--- src/rtl/sdram_timing_counters.sv ---
// Bank of independent wait-state / interval down-counters for the SDRAM controller.
// Each channel has one-shot or auto-reload expiry plus a saturating pending-event counter.
module sdram_timing_counters #(
  parameter int NCH      = 4,
  parameter int WIDTH    = 16,
  parameter int PEND_MAX = 3,
  localparam int PW      = $clog2(PEND_MAX + 1)
) (
  input  logic                 CLK,
  input  logic                 RST,
  input  logic [NCH-1:0]       LOAD,
  input  logic [NCH*WIDTH-1:0] X,
  input  logic [NCH-1:0]       MODE,
  input  logic [NCH-1:0]       HOLD,
  input  logic [NCH-1:0]       ACK,
  output logic [NCH-1:0]       ZERO,
  output logic [NCH-1:0]       EXPIRE,
  output logic [NCH-1:0]       REQ,
  output logic [NCH*PW-1:0]    PEND,
  output logic [NCH-1:0]       OVF
);

  localparam logic [PW-1:0]    PEND_SAT = PW'(PEND_MAX);
  localparam logic [WIDTH-1:0] CNT_ONE  = WIDTH'(1);

  for (genvar i = 0; i < NCH; i++) begin : g_ch
    logic [WIDTH-1:0] x_i;
    logic [WIDTH-1:0] cnt;
    logic [WIDTH-1:0] cnt_nxt;
    logic [WIDTH-1:0] reload;
    logic             mode_r;
    logic [PW-1:0]    pend;
    logic [PW-1:0]    pend_nxt;
    logic             expire_r;
    logic             ovf_r;
    logic             ovf_nxt;
    logic             expiry;
    logic             ack_eff;

    assign x_i = X[i*WIDTH +: WIDTH];

    // Terminal count is cnt==1; a count of 0 is idle, even in periodic mode.
    always_comb begin
      cnt_nxt = cnt;
      expiry  = 1'b0;
      if (LOAD[i]) begin
        cnt_nxt = x_i;
      end else if (!HOLD[i]) begin
        if (cnt == CNT_ONE) begin
          expiry  = 1'b1;
          cnt_nxt = mode_r ? reload : '0;
        end else if (cnt != '0) begin
          cnt_nxt = cnt - CNT_ONE;
        end
      end
    end

    // Simultaneous expiry and acknowledge cancel out; load-clear of ovf wins.
    always_comb begin
      ack_eff  = ACK[i] && (pend != '0);
      pend_nxt = pend;
      ovf_nxt  = ovf_r;
      if (expiry && !ack_eff) begin
        if (pend != PEND_SAT) pend_nxt = pend + PW'(1);
        else                  ovf_nxt  = 1'b1;
      end else if (ack_eff && !expiry) begin
        pend_nxt = pend - PW'(1);
      end
      if (LOAD[i]) ovf_nxt = 1'b0;
    end

    always_ff @(posedge CLK or posedge RST) begin
      if (RST) begin
        cnt      <= '0;
        reload   <= '0;
        mode_r   <= 1'b0;
        pend     <= '0;
        expire_r <= 1'b0;
        ovf_r    <= 1'b0;
      end else begin
        cnt      <= cnt_nxt;
        pend     <= pend_nxt;
        expire_r <= expiry;
        ovf_r    <= ovf_nxt;
        if (LOAD[i]) begin
          reload <= x_i;
          mode_r <= MODE[i];
        end
      end
    end

    assign ZERO[i]            = (cnt == '0);
    assign EXPIRE[i]          = expire_r;
    assign REQ[i]             = (pend != '0);
    assign PEND[i*PW +: PW]   = pend;
    assign OVF[i]             = ovf_r;
  end

endmodule

--- config.mk ---
export PLATFORM = asap7
export DESIGN_NAME = sdram_timing_counters
export DESIGN_NICKNAME = d
export VERILOG_FILES = /design/src/rtl/sdram_timing_counters.sv
export SDC_FILE = /design/constraint.sdc
export NUM_CORES = 1
export LEC_CHECK = 0
export ABC_AREA = 1
export BUFFER_PORTS_ARGS = -buffer_cell BUFx2_ASAP7_75t_R
export CAP_MARGIN = 20
export CORE_ASPECT_RATIO = 0.75
export CORE_MARGIN = 1.2
export CORE_UTILIZATION = 50
export CORNER = TC
export DETAILED_ROUTE_END_ITERATION = 16
export PLACE_DENSITY = 0.8
export RECOVER_POWER = 50
export SLEW_MARGIN = 40
export SYNTH_ARGS = -nofsm -noshare
export SYNTH_HDL_FRONTEND = slang
export SYNTH_SLANG_ARGS = --single-unit
export TNS_END_PERCENT = 50
--- constraint.sdc ---
# times in ps, capacitances in fF
create_clock -name CLK -period 905 [get_ports CLK]
set_input_delay 90.5 -clock CLK [delete_from_list [all_inputs] [get_ports CLK]]
set_output_delay 90.5 -clock CLK [all_outputs]
set_load 1 [all_outputs]
==> reports/metrics.cfg, run 1 <==
[global_routing]
grt_pass1_wl_mm=4.365
grt_max_degree=79
grt_pass1_vias=9006
gr-total-overflow=0
grtUsageTotal=0.08995

[min_path]
hold_start=MODE[1]
hold_path_class=in -> reg
hold_depth=2
holdPathEnd=g_ch[1].mode_r

[clock_tree]
cts_buffers=17
cts.path.max_buffers=2
clk_pin_slew_worst_paths_ps=17
insertion_delay_ps=86
cts_setup_buffers=0
cts_resized=0
htree_num_levels=4
hold_buffers=0
cts-root-buf=BUFx4
clock_sink_count=148
cts_tree=done

[yosys]
synthXorXnorAreaFrac=0.02167
ys_top_cells_by_count=148 x DFFASRHQNx1, 135 x NOR2x1, 119 x NAND2x1
synth_compound_area_frac=0.2215
yosysUniqueCellTypes=36
async_reset_ff_frac=1.000
synthCells=1055
ys_seq_area_frac=0.3990
synth_comb_area_leader=simple AND/OR/NAND/NOR gates
synth_fa_ha_area_frac=0
synth_top_cell_area_share=0.3990
dominantRegCellSynth=DFFASRHQNx1
yosys_register_bits=148
yosys.cell_count.top_type=DFFASRHQNx1
yosys_warnings=1
synth_area_um2=140.6
avgSynthCellArea_um2=0.1333
synth_area_leaders=DFFASRHQNx1 40%, NOR2x1 8.4%, OAI21x1 8.2%
synth_area_leader_cell=DFFASRHQNx1
yosys.area_share.simple=0.2922

[worst_setup_path]
cp_max_fo=58
critPathLaunchType=primary input
slowest_stage=INVx1
r2r_start=g_ch[2].cnt[0]
cp-end-kind=flop
crit_arrival_ps=524
crit_type=in -> reg
reg2reg_slack_ps=538
r2r_cells=8
critical-path-max-stage-delay_ps=127
path_delay_family=buffers and inverters
crit_buf_inv=4
critical_path_required_ps=976
r2r-end=g_ch[2].cnt[14]
path_cells=BUFx2 -> BUFx2 -> INVx1 -> NAND2x2 -> INVx4 -> AOI21x1 -> AOI21x1

[pwr]
power.share.switching=0.3561
p_seq_frac=0.389
power-per-cell-area_nw_per_um2=3077
combPwrFrac=0.253
pwr-share-clk=0.358
leakage_nw=104.8
power.internal_mw=0.3159
peakVddDrop_mv=1.157
power_switching_mw=0.1748

[layout]
n_antenna_cell=0
finalNetCount=1371
layout-drive-gt1-share=0.2373
nFillCells=1437
syn2layout_area_growth_pct=13.43
final_area_um2=159.5
final_util=0.5782
regArea_um2=56.10
multi_input_area_um2=75.28

[sta]
rsz0062_at_grt=false
slew_viol_final=0
setup_viol=0
finalClockSkew_ps=6.338
clock.fmax_mhz=2210
finalHoldViolCount=0
tns_ps=0
worst_pin_slew_ps=239.0
post-route-min-period_ps=452.5
period_share=0.5000
relSlewSlack=0.2531

[route]
routedWlPerCell_um=1.908
viasPerCell=6.859
route.detailed.drc=0
dr_wl_m3_mm=1.274
first_iter_violations=245
ant_nets=0
wl_m4_um=240
routed_wl_mm=2.686
wl_m2_mm=1.090
vias=9658
firstDrtPassIters=4

[run_status]
status=complete, no violations

[placed_design]
place_area_um2=154.5
gp_congestion=0.5655
io_buffers=105
dpl.hpwl_mm=1.960

[job]
max_cap_violations=0

[floorplan]
io_pins=106
placement_rows=53
die_y_um=16.92
dieArea_um2=368.3
core_area_um2=275.9
start_util=0.5098
fp.dieW_um=21.76

cells by family (layout without fill, tap and decap cells):
group	after synthesis	in the layout
other	1	148
AND/OR/NAND/NOR	432	432
flip-flops	148	148
AO/OA/AOI/OAI	290	290
buffers and inverters	165	265
XOR/XNOR	19	19
metal layers:
| metal | track usage | up-vias | share of wire |
|---|---|---|---|
| M1 | - | 3703 | - |
| M2 | 0.2171 | 5373 | 0.41 |
| M3 | 0.1734 | 490 | 0.47 |
| M4 | 0.02820 | 92 | 0.089 |
| M5 | 0.02200 | 0 | 0.030 |
| M6 | 0 | 0 | 0 |
| M7 | 0 | - | 0 |
worst max path at each step:
stage | start | endpoint | cells past startpoint
finish | LOAD[3] | g_ch[3].cnt[2] | 7
global route | LOAD[3] | g_ch[3].cnt[2] | 7
CTS | g_ch[1].cnt[0] | ZERO[1] | 6
detailed placement | LOAD[3] | g_ch[3].cnt[6] | 6
global placement | LOAD[1] | g_ch[1].cnt[15] | 7
floorplan | RST | g_ch[0].cnt[0] | 1
registers in the layout, indices dropped and copies added, names as in the netlist:
| signal | flops |
|---|---|
| g_ch.cnt | 64 |
| g_ch.reload | 64 |
| g_ch.pend | 8 |
| g_ch.expire_r | 4 |
| g_ch.mode_r | 4 |
| g_ch.ovf_r | 4 |
through the flow:
stage / setup slack [ps] / std cells / total power, mW / hold WS [ps]
after detailed placement: 432.3 / 1372 / 0.3171 / 56.89
after global routing: 440.9 / 1408 / 0.5079 / 18.74
after floorplan: 413.4 / 1202 / 0.3008 / 54.88
after global placement: 429.4 / 1372 / 0.3147 / 55.91
final: 452.5 / 1408 / 0.4908 / 23.71
after CTS: 480.2 / 1404 / 0.4925 / 21.18
area by class of cell:
class                           count  area share
Timing Repair Buffer              114     0.05210
Sequential cell                   148      0.3517
Tie cell                          148     0.04059
Tap cell                          106     0.01938
Inverter                          119     0.03364
Clock buffer                       22     0.02505
Clock inverter                     10    0.005576
Multi-Input combinational cell    741      0.4719
layout by cell type (no fill, tap or decap), drive strengths merged:
master     synthesis  final
AND2              84     84
AND3              14     14
AND4               5      5
AND5               1      1
AO21             109    109
AO32               1      1
AOI21             52     52
AOI211             3      3
AOI22             12     12
BUF               46    136
DFFASRHQN        148    148
INV              119    129
NAND2            130    130
NAND3             17     17
NOR2             142    142
NOR3               6      6
OA21              11     11
OAI21             99     99
OAI22              3      3
OR2               20     20
OR3               11     11
OR4                2      2
TIEHI              1    148
XNOR2              7      7
XOR2              12     12
power by group through the flow:
stage	Combinational, mW	Sequential [mW]	Clock [mW]
final	0.124	0.191	0.176
after CTS	0.124	0.191	0.178
after global placement	0.121	0.193	0
after floorplan	0.110	0.191	0
after global routing	0.131	0.192	0.185
after detailed placement	0.123	0.194	0
Note: power is estimated with default switching activity, not from simulation.
==> run 2, diff against run 1 <==
Settings changed: ABC_AREA 1 to 0, PLACE_DENSITY 0.8 to 0.83.
Clock period 905 ps to 370 ps, I/O delays scaled along.
==> run 2 against run 1 <==
Compared with the run above:
- the run now ends with max-capacitance violations, max-slew violations unresolved
- cell count increased by 1.8%
- die area down 4.7%
- wire length increased by 6.4%
- core utilization grew 4.6 points
- combinational power grew 120%
- first-iteration DRC count is 29% higher
- non-clock buffer count increased by 142
- largest cell class unchanged
- synthesized cell count is 8.9% lower
- design area is 1.2% higher
==> reports/metrics.cfg, run 2 <==
[run_status]
status=finished with violations
violations=max-capacitance violations, max-slew violations

[worst_setup_path]
path_delay_family=simple AND/OR/NAND/NOR gates
r2r-end=g_ch[3].cnt[7]
critPathLaunchType=flop
reg2reg_slack_ps=39
critical-path-max-stage-delay_ps=78
path_cells=AND4x2 -> AND4x1 -> BUFx2
cp-end-kind=primary output
cp_max_fo=10
crit_arrival_ps=323
crit_type=reg -> out
slowest_stage=DFFASRHQNx1
r2r_cells=5
crit_buf_inv=1
critical_path_required_ps=333
r2r_start=g_ch[3].cnt[4]
startpoint=g_ch[0].cnt[4]

[sta]
period_share=0.9729
relSlewSlack=-0.7958
tns_ps=0
worst_slack_ps=10.02
slew_viol_final=66
setup_viol=0
finalClockSkew_ps=6.847
finalHoldViolCount=0
post-route-min-period_ps=360.0
whs_ps=1.119
rsz0062_at_grt=false
clock.fmax_mhz=2778
worst_pin_slew_ps=574.6

[pwr]
peakVddDrop_mv=3.139
leakage_nw=108.8
power_mw=1.183
power-per-cell-area_nw_per_um2=7327

[clock_tree]
cts_setup_buffers=0
clock_sink_count=148
htree_num_levels=4
cts-root-buf=BUFx4
clk_pin_slew_worst_paths_ps=18
cts_buffers=17
cts_tree=done
insertion_delay_ps=87
cts.path.max_buffers=2

[yosys]
yosysUniqueCellTypes=48
avgSynthCellArea_um2=0.1385
yosys_warnings=1
ys_seq_area_frac=0.4214
synth_top_cell_area_share=0.4214
synthCells=961
yosys_register_bits=148
dominantRegCellSynth=DFFASRHQNx1
ys_top_cells_by_count=148 x DFFASRHQNx1, 127 x INVx1, 102 x OA21x2
yosys.cell_count.top_type=DFFASRHQNx1
synth_area_leaders=DFFASRHQNx1 42%, OA21x2 7.8%, NAND2x1 6.2%
synth_area_leader_cell=DFFASRHQNx1
synth_area_um2=133.1
async_reset_ff_frac=1.000

[placed_design]
place_area_um2=147.1
gp_congestion=0.5753
dp_slack_ps=44.56
io_buffers=105
dpl.hpwl_mm=1.994

[route]
route.detailed.drc=0
vias=10740
routedWlPerCell_um=1.994
routed_wl_mm=2.858
first_iter_violations=315
ant_nets=0
firstDrtPassIters=5
viasPerCell=7.494

[floorplan]
io_pins=106
die_y_um=16.53
placement_rows=51
fp.dieW_um=21.24
start_util=0.5145
core_area_um2=258.8
dieArea_um2=351.1

[layout]
layout-drive-gt1-share=0.3809
top_regs=g_ch.cnt (64), g_ch.reload (64), g_ch.pend (8)
layout_common_cells=244 x BUFx2, 148 x DFFASRHQNx1, 148 x TIEHIx1, 127 x INVx1, 102 x OA21x2
finalNetCount=1400
final_area_um2=161.4
syn2layout_area_growth_pct=21.24
layout_commonest_cell=BUFx2
n_antenna_cell=0

[global_routing]
grt_pass1_vias=9738
m2_usage=0.2481
m4_usage=0.02605
use_m3=0.1831
gr-total-overflow=0
top_usage_layer=M2
grt_max_degree=66
grtUsageTotal=0.09779
grt_pass1_wl_mm=4.667

[min_path]
holdPathEnd=g_ch[1].reload[3]
hold_depth=3
hold_start=LOAD[1]
hold_path_class=in -> reg

[job]
max_cap_violations=1

-- run 2: cell types whose count changed after synthesis, moves of 26 or more --
cell	change
OA21x2	+91
AO21x1	-64
OAI21x1	-88
NOR2x1	-114
AND2x2	-54
OR4x1	+26
AOI21x1	-36
AO22x1	+26
-- run 2: routing by layer --
metal  part of all wire  wire length, um
M7                    0                0
M6                    0                0
M5                0.027               78
M4                 0.11              327
M3                 0.47             1346
M2                 0.39             1105
-- run 2: worst max-delay path by stage --
stage                 endpoint  slack (ps)  cells after the start
2_1_floorplan  g_ch[1].cnt[11]          77                      6
3_3_place_gp    g_ch[3].cnt[7]          49                      5
3_5_place_dp    g_ch[3].cnt[7]          45                      5
4_1_cts                ZERO[1]           2                      3
5_1_grt                ZERO[0]         0.8                      3
6_report               ZERO[0]          10                      3
-- run 2: cell type report --
type | count | area, um^2
clock buffer | 20 | 3.820
clock inverter | 12 | 1.400
fill | 1285 | 97.37
inverter | 128 | 5.613
multi-input combinational | 619 | 65.99
sequential | 148 | 56.10
tap | 102 | 2.974
tie | 148 | 6.474
timing repair buffer | 256 | 19.03
-- run 2: cells by family after synthesis --
family / count (synthesis) / share of synthesized area
and+or+nand+nor: 327 / 0.2372
other: 1 / 0.0003286
DFF: 148 / 0.4214
AOI/OAI and AO/OA: 284 / 0.2487
buffers and inverters: 193 / 0.08269
xor gates and xnor gates: 8 / 0.009637
-- run 2: timing repair --
item,4_1_cts,5_1_grt
endpoints found under the hold margin,187,1
resized for setup,0,1
hold buffers,128,1
endpoints found under the setup margin,0,1
-- run 2: report_power, final --
part / switching, mW / internal, mW
clock: 0.210 / 0.230
combinational: 0.136 / 0.131
sequential: 0.0496 / 0.426
total: 0.395 / 0.788
-- run 2: stage by stage --
step	utilization	cells
after detailed placement	0.5683	1272
final	0.6237	1433
after global placement	0.5683	1272
after global routing	0.6237	1433
after floorplan	-	1108
after CTS	0.6245	1432
-- run 2: tightest hold or removal path, delay by kind of cell --
kind            cells  cell delay [ps]
buf+inv             2               34
compound gates      1               29
==> run 3, diff against run 2 <==
Clock period 370 ps to 294 ps, I/O delays scaled along.
==> run 3 against run 2 <==
Compared with the run above:
- register-to-register slack got worse by 42 ps
- the run ends with max-capacitance violations, max-slew violations, negative setup slack unresolved
- critical path depth is 4 higher
- clock power grew 27%
- cell count increased by 12%
- worst setup slack got worse by 13 ps
- non-clock buffer count increased by 177
- design area is 10% higher
- hold slack better by 2.5 ps
- global-route usage up 0.88 points
- sequential power up 21%
- die area did not move
==> reports/metrics.cfg, run 3 (synthesis results as in run 2) <==
[worst_setup_path]
cp_max_fo=4
cp_common_cell=BUFx3
crit_type=reg -> reg
slowest_stage=DFFASRHQNx1
cp-end-kind=flop
critPathLaunchType=flop
r2r_cells=7
cp-endpoint=g_ch[1].cnt[15]
critical_path_required_ps=358
r2r-end=g_ch[1].cnt[15]
crit_arrival_ps=362
path_cells=BUFx3 -> NAND2x2 -> BUFx3 -> OR5x1 -> OR4x1 -> AO32x1 -> AOI22x1
critical-path-max-stage-delay_ps=61
path_delay_family=simple AND/OR/NAND/NOR gates
reg2reg_slack_ps=-3
startpoint=g_ch[1].cnt[3]
r2r_start=g_ch[1].cnt[3]
crit_buf_inv=2
crit_cells=7

[layout]
layout_commonest_cell=BUFx2
n_antenna_cell=0
final_area_um2=177.8
layout_common_cells=294 x BUFx2, 148 x DFFASRHQNx1, 148 x TIEHIx1, 131 x BUFx3, 126 x INVx1
layout-drive-gt1-share=0.4639
finalNetCount=1578
nFillCells=1172
syn2layout_area_growth_pct=33.56
top_regs=g_ch.cnt (64), g_ch.reload (64), g_ch.pend (8)
final_util=0.6871

[clock_tree]
cts_tree=done
cts_buffers=17
clock_sink_count=148
cts.path.max_buffers=2
insertion_delay_ps=86
clk_pin_slew_worst_paths_ps=16
htree_num_levels=4
cts-root-buf=BUFx4

[route]
firstDrtPassIters=4
wl_m2_mm=1.149
wl_m4_um=405
route.detailed.drc=0
first_iter_violations=311
dr_wl_m3_mm=1.545
vias=11720
ant_nets=0
viasPerCell=7.277
routedWlPerCell_um=1.976
routed_wl_mm=3.183

[floorplan]
dieArea_um2=351.1
core_area_um2=258.8
die_y_um=16.53
placement_rows=51
io_pins=106
fp.dieW_um=21.24
start_util=0.5145

[pwr]
peakVddDrop_mv=3.964
power_switching_mw=0.5124
combPwrFrac=0.288
p_seq_frac=0.361
power-per-cell-area_nw_per_um2=8983
power.share.switching=0.3208
leakage_nw=131.1
pwr-share-clk=0.351
power.internal_mw=1.085

[placed_design]
place_area_um2=153.3
io_buffers=105
gp_congestion=0.5816
dpl.hpwl_mm=2.083

[sta]
slew_viol_final=51
setup_viol=5
whs_ps=3.609
finalClockSkew_ps=6.284
clock.fmax_mhz=3365
finalHoldViolCount=0
post-route-min-period_ps=297.2
rsz0062_at_grt=true
relSlewSlack=-0.3907
worst_slack_ps=-3.213
worst_pin_slew_ps=445.0
period_share=1.011

[global_routing]
gr-total-overflow=0
grt_max_degree=51
grt_pass1_vias=10690
grt_pass1_wl_mm=5.098
grtUsageTotal=0.1066

[run_status]
status=finished with violations
violations=max-capacitance violations, max-slew violations, negative setup slack

[job]
max_cap_violations=1

[min_path]
hold_path_class=in -> reg

## run 3: cell types whose count changed in the layout (fill, tap and decap cells not counted), moves of 3 or more
cell	before	now
BUFx2	244	294
NAND2x2	0	3
AND2x2	27	23
AND3x4	0	4
BUFx3	10	131
INVx6	3	0
AND4x1	29	24
NAND2x1	94	91
AND2x4	0	4
AND3x1	19	16
BUFx6f	3	9
AND4x2	8	13
## run 3: worst register-to-register path, stage delays in order (launching register included)
cell and delay, ps:
DFFASRHQNx1 61, BUFx3 25, NAND2x2 11, BUFx3 19, OR5x1 60, OR4x1 48, AO32x1 38, AOI22x1 15
## run 3: how the worst min path moves through the flow
stage                               to  depth (start not counted)  slack, ps  start
floorplan               g_ch[2].cnt[0]                          2         33  X[32]
CTS                  g_ch[0].reload[5]                          4        0.1   X[5]
detailed placement      g_ch[2].cnt[0]                          3         55  X[32]
global placement        g_ch[2].cnt[0]                          3         54  X[32]
finish              g_ch[2].reload[12]                          4          4  X[44]
global route        g_ch[1].reload[13]                          4      -0.06  X[29]
## run 3: repair_timing
item,in CTS,in global routing
gates cloned,0,1
endpoints found under the hold margin,185,9
gates resized for setup,23,13
setup buffers,39,12
endpoints found under the setup margin,15,37
pin swaps,12,19
hold buffers,179,9
## run 3: through the flow
step / TNS (ps) / power (mW) / instances / setup WS, ps
2_1_floorplan: 0 / 0.8613 / 1108 / 0.5501
3_3_place_gp: -9.158 / 0.9458 / 1343 / -7.990
3_5_place_dp: -18.80 / 0.9507 / 1343 / -10.61
4_1_cts: -3.884 / 1.578 / 1590 / -1.805
5_1_grt: -49.11 / 1.641 / 1611 / -11.87
6_report: -8.088 / 1.597 / 1611 / -3.213
## run 3: per-layer routing
layer / track usage / vias to the layer above / share of wire
M1: - / 4348 / -
M2: 0.2640 / 6322 / 0.36
M3: 0.2067 / 957 / 0.49
M4: 0.02868 / 93 / 0.13
M5: 0.02268 / 2 / 0.025
M6: 0 / 2 / 0
M7: 0 / - / 0.00063
## run 3: area by class of cell
class                      instances  area [um^2]  area share
sequential                       148        56.10      0.3155
inverter                         128        5.628     0.03165
multi-input combinational        620        67.42      0.3792
tie                              148        6.474     0.03641
timing repair buffer             433        34.13      0.1920
tap                              102        2.974     0.01673
clock inverter                    10       0.8456    0.004756
clock buffer                      22        4.228     0.02378
## run 3: power groups by stage
stage,registers [mW],clock network (mW),logic (mW)
3_3_place_gp,0.592,0,0.354
3_5_place_dp,0.593,0,0.357
6_report,0.576,0.561,0.460
5_1_grt,0.579,0.582,0.480
2_1_floorplan,0.596,0,0.265
4_1_cts,0.575,0.564,0.439
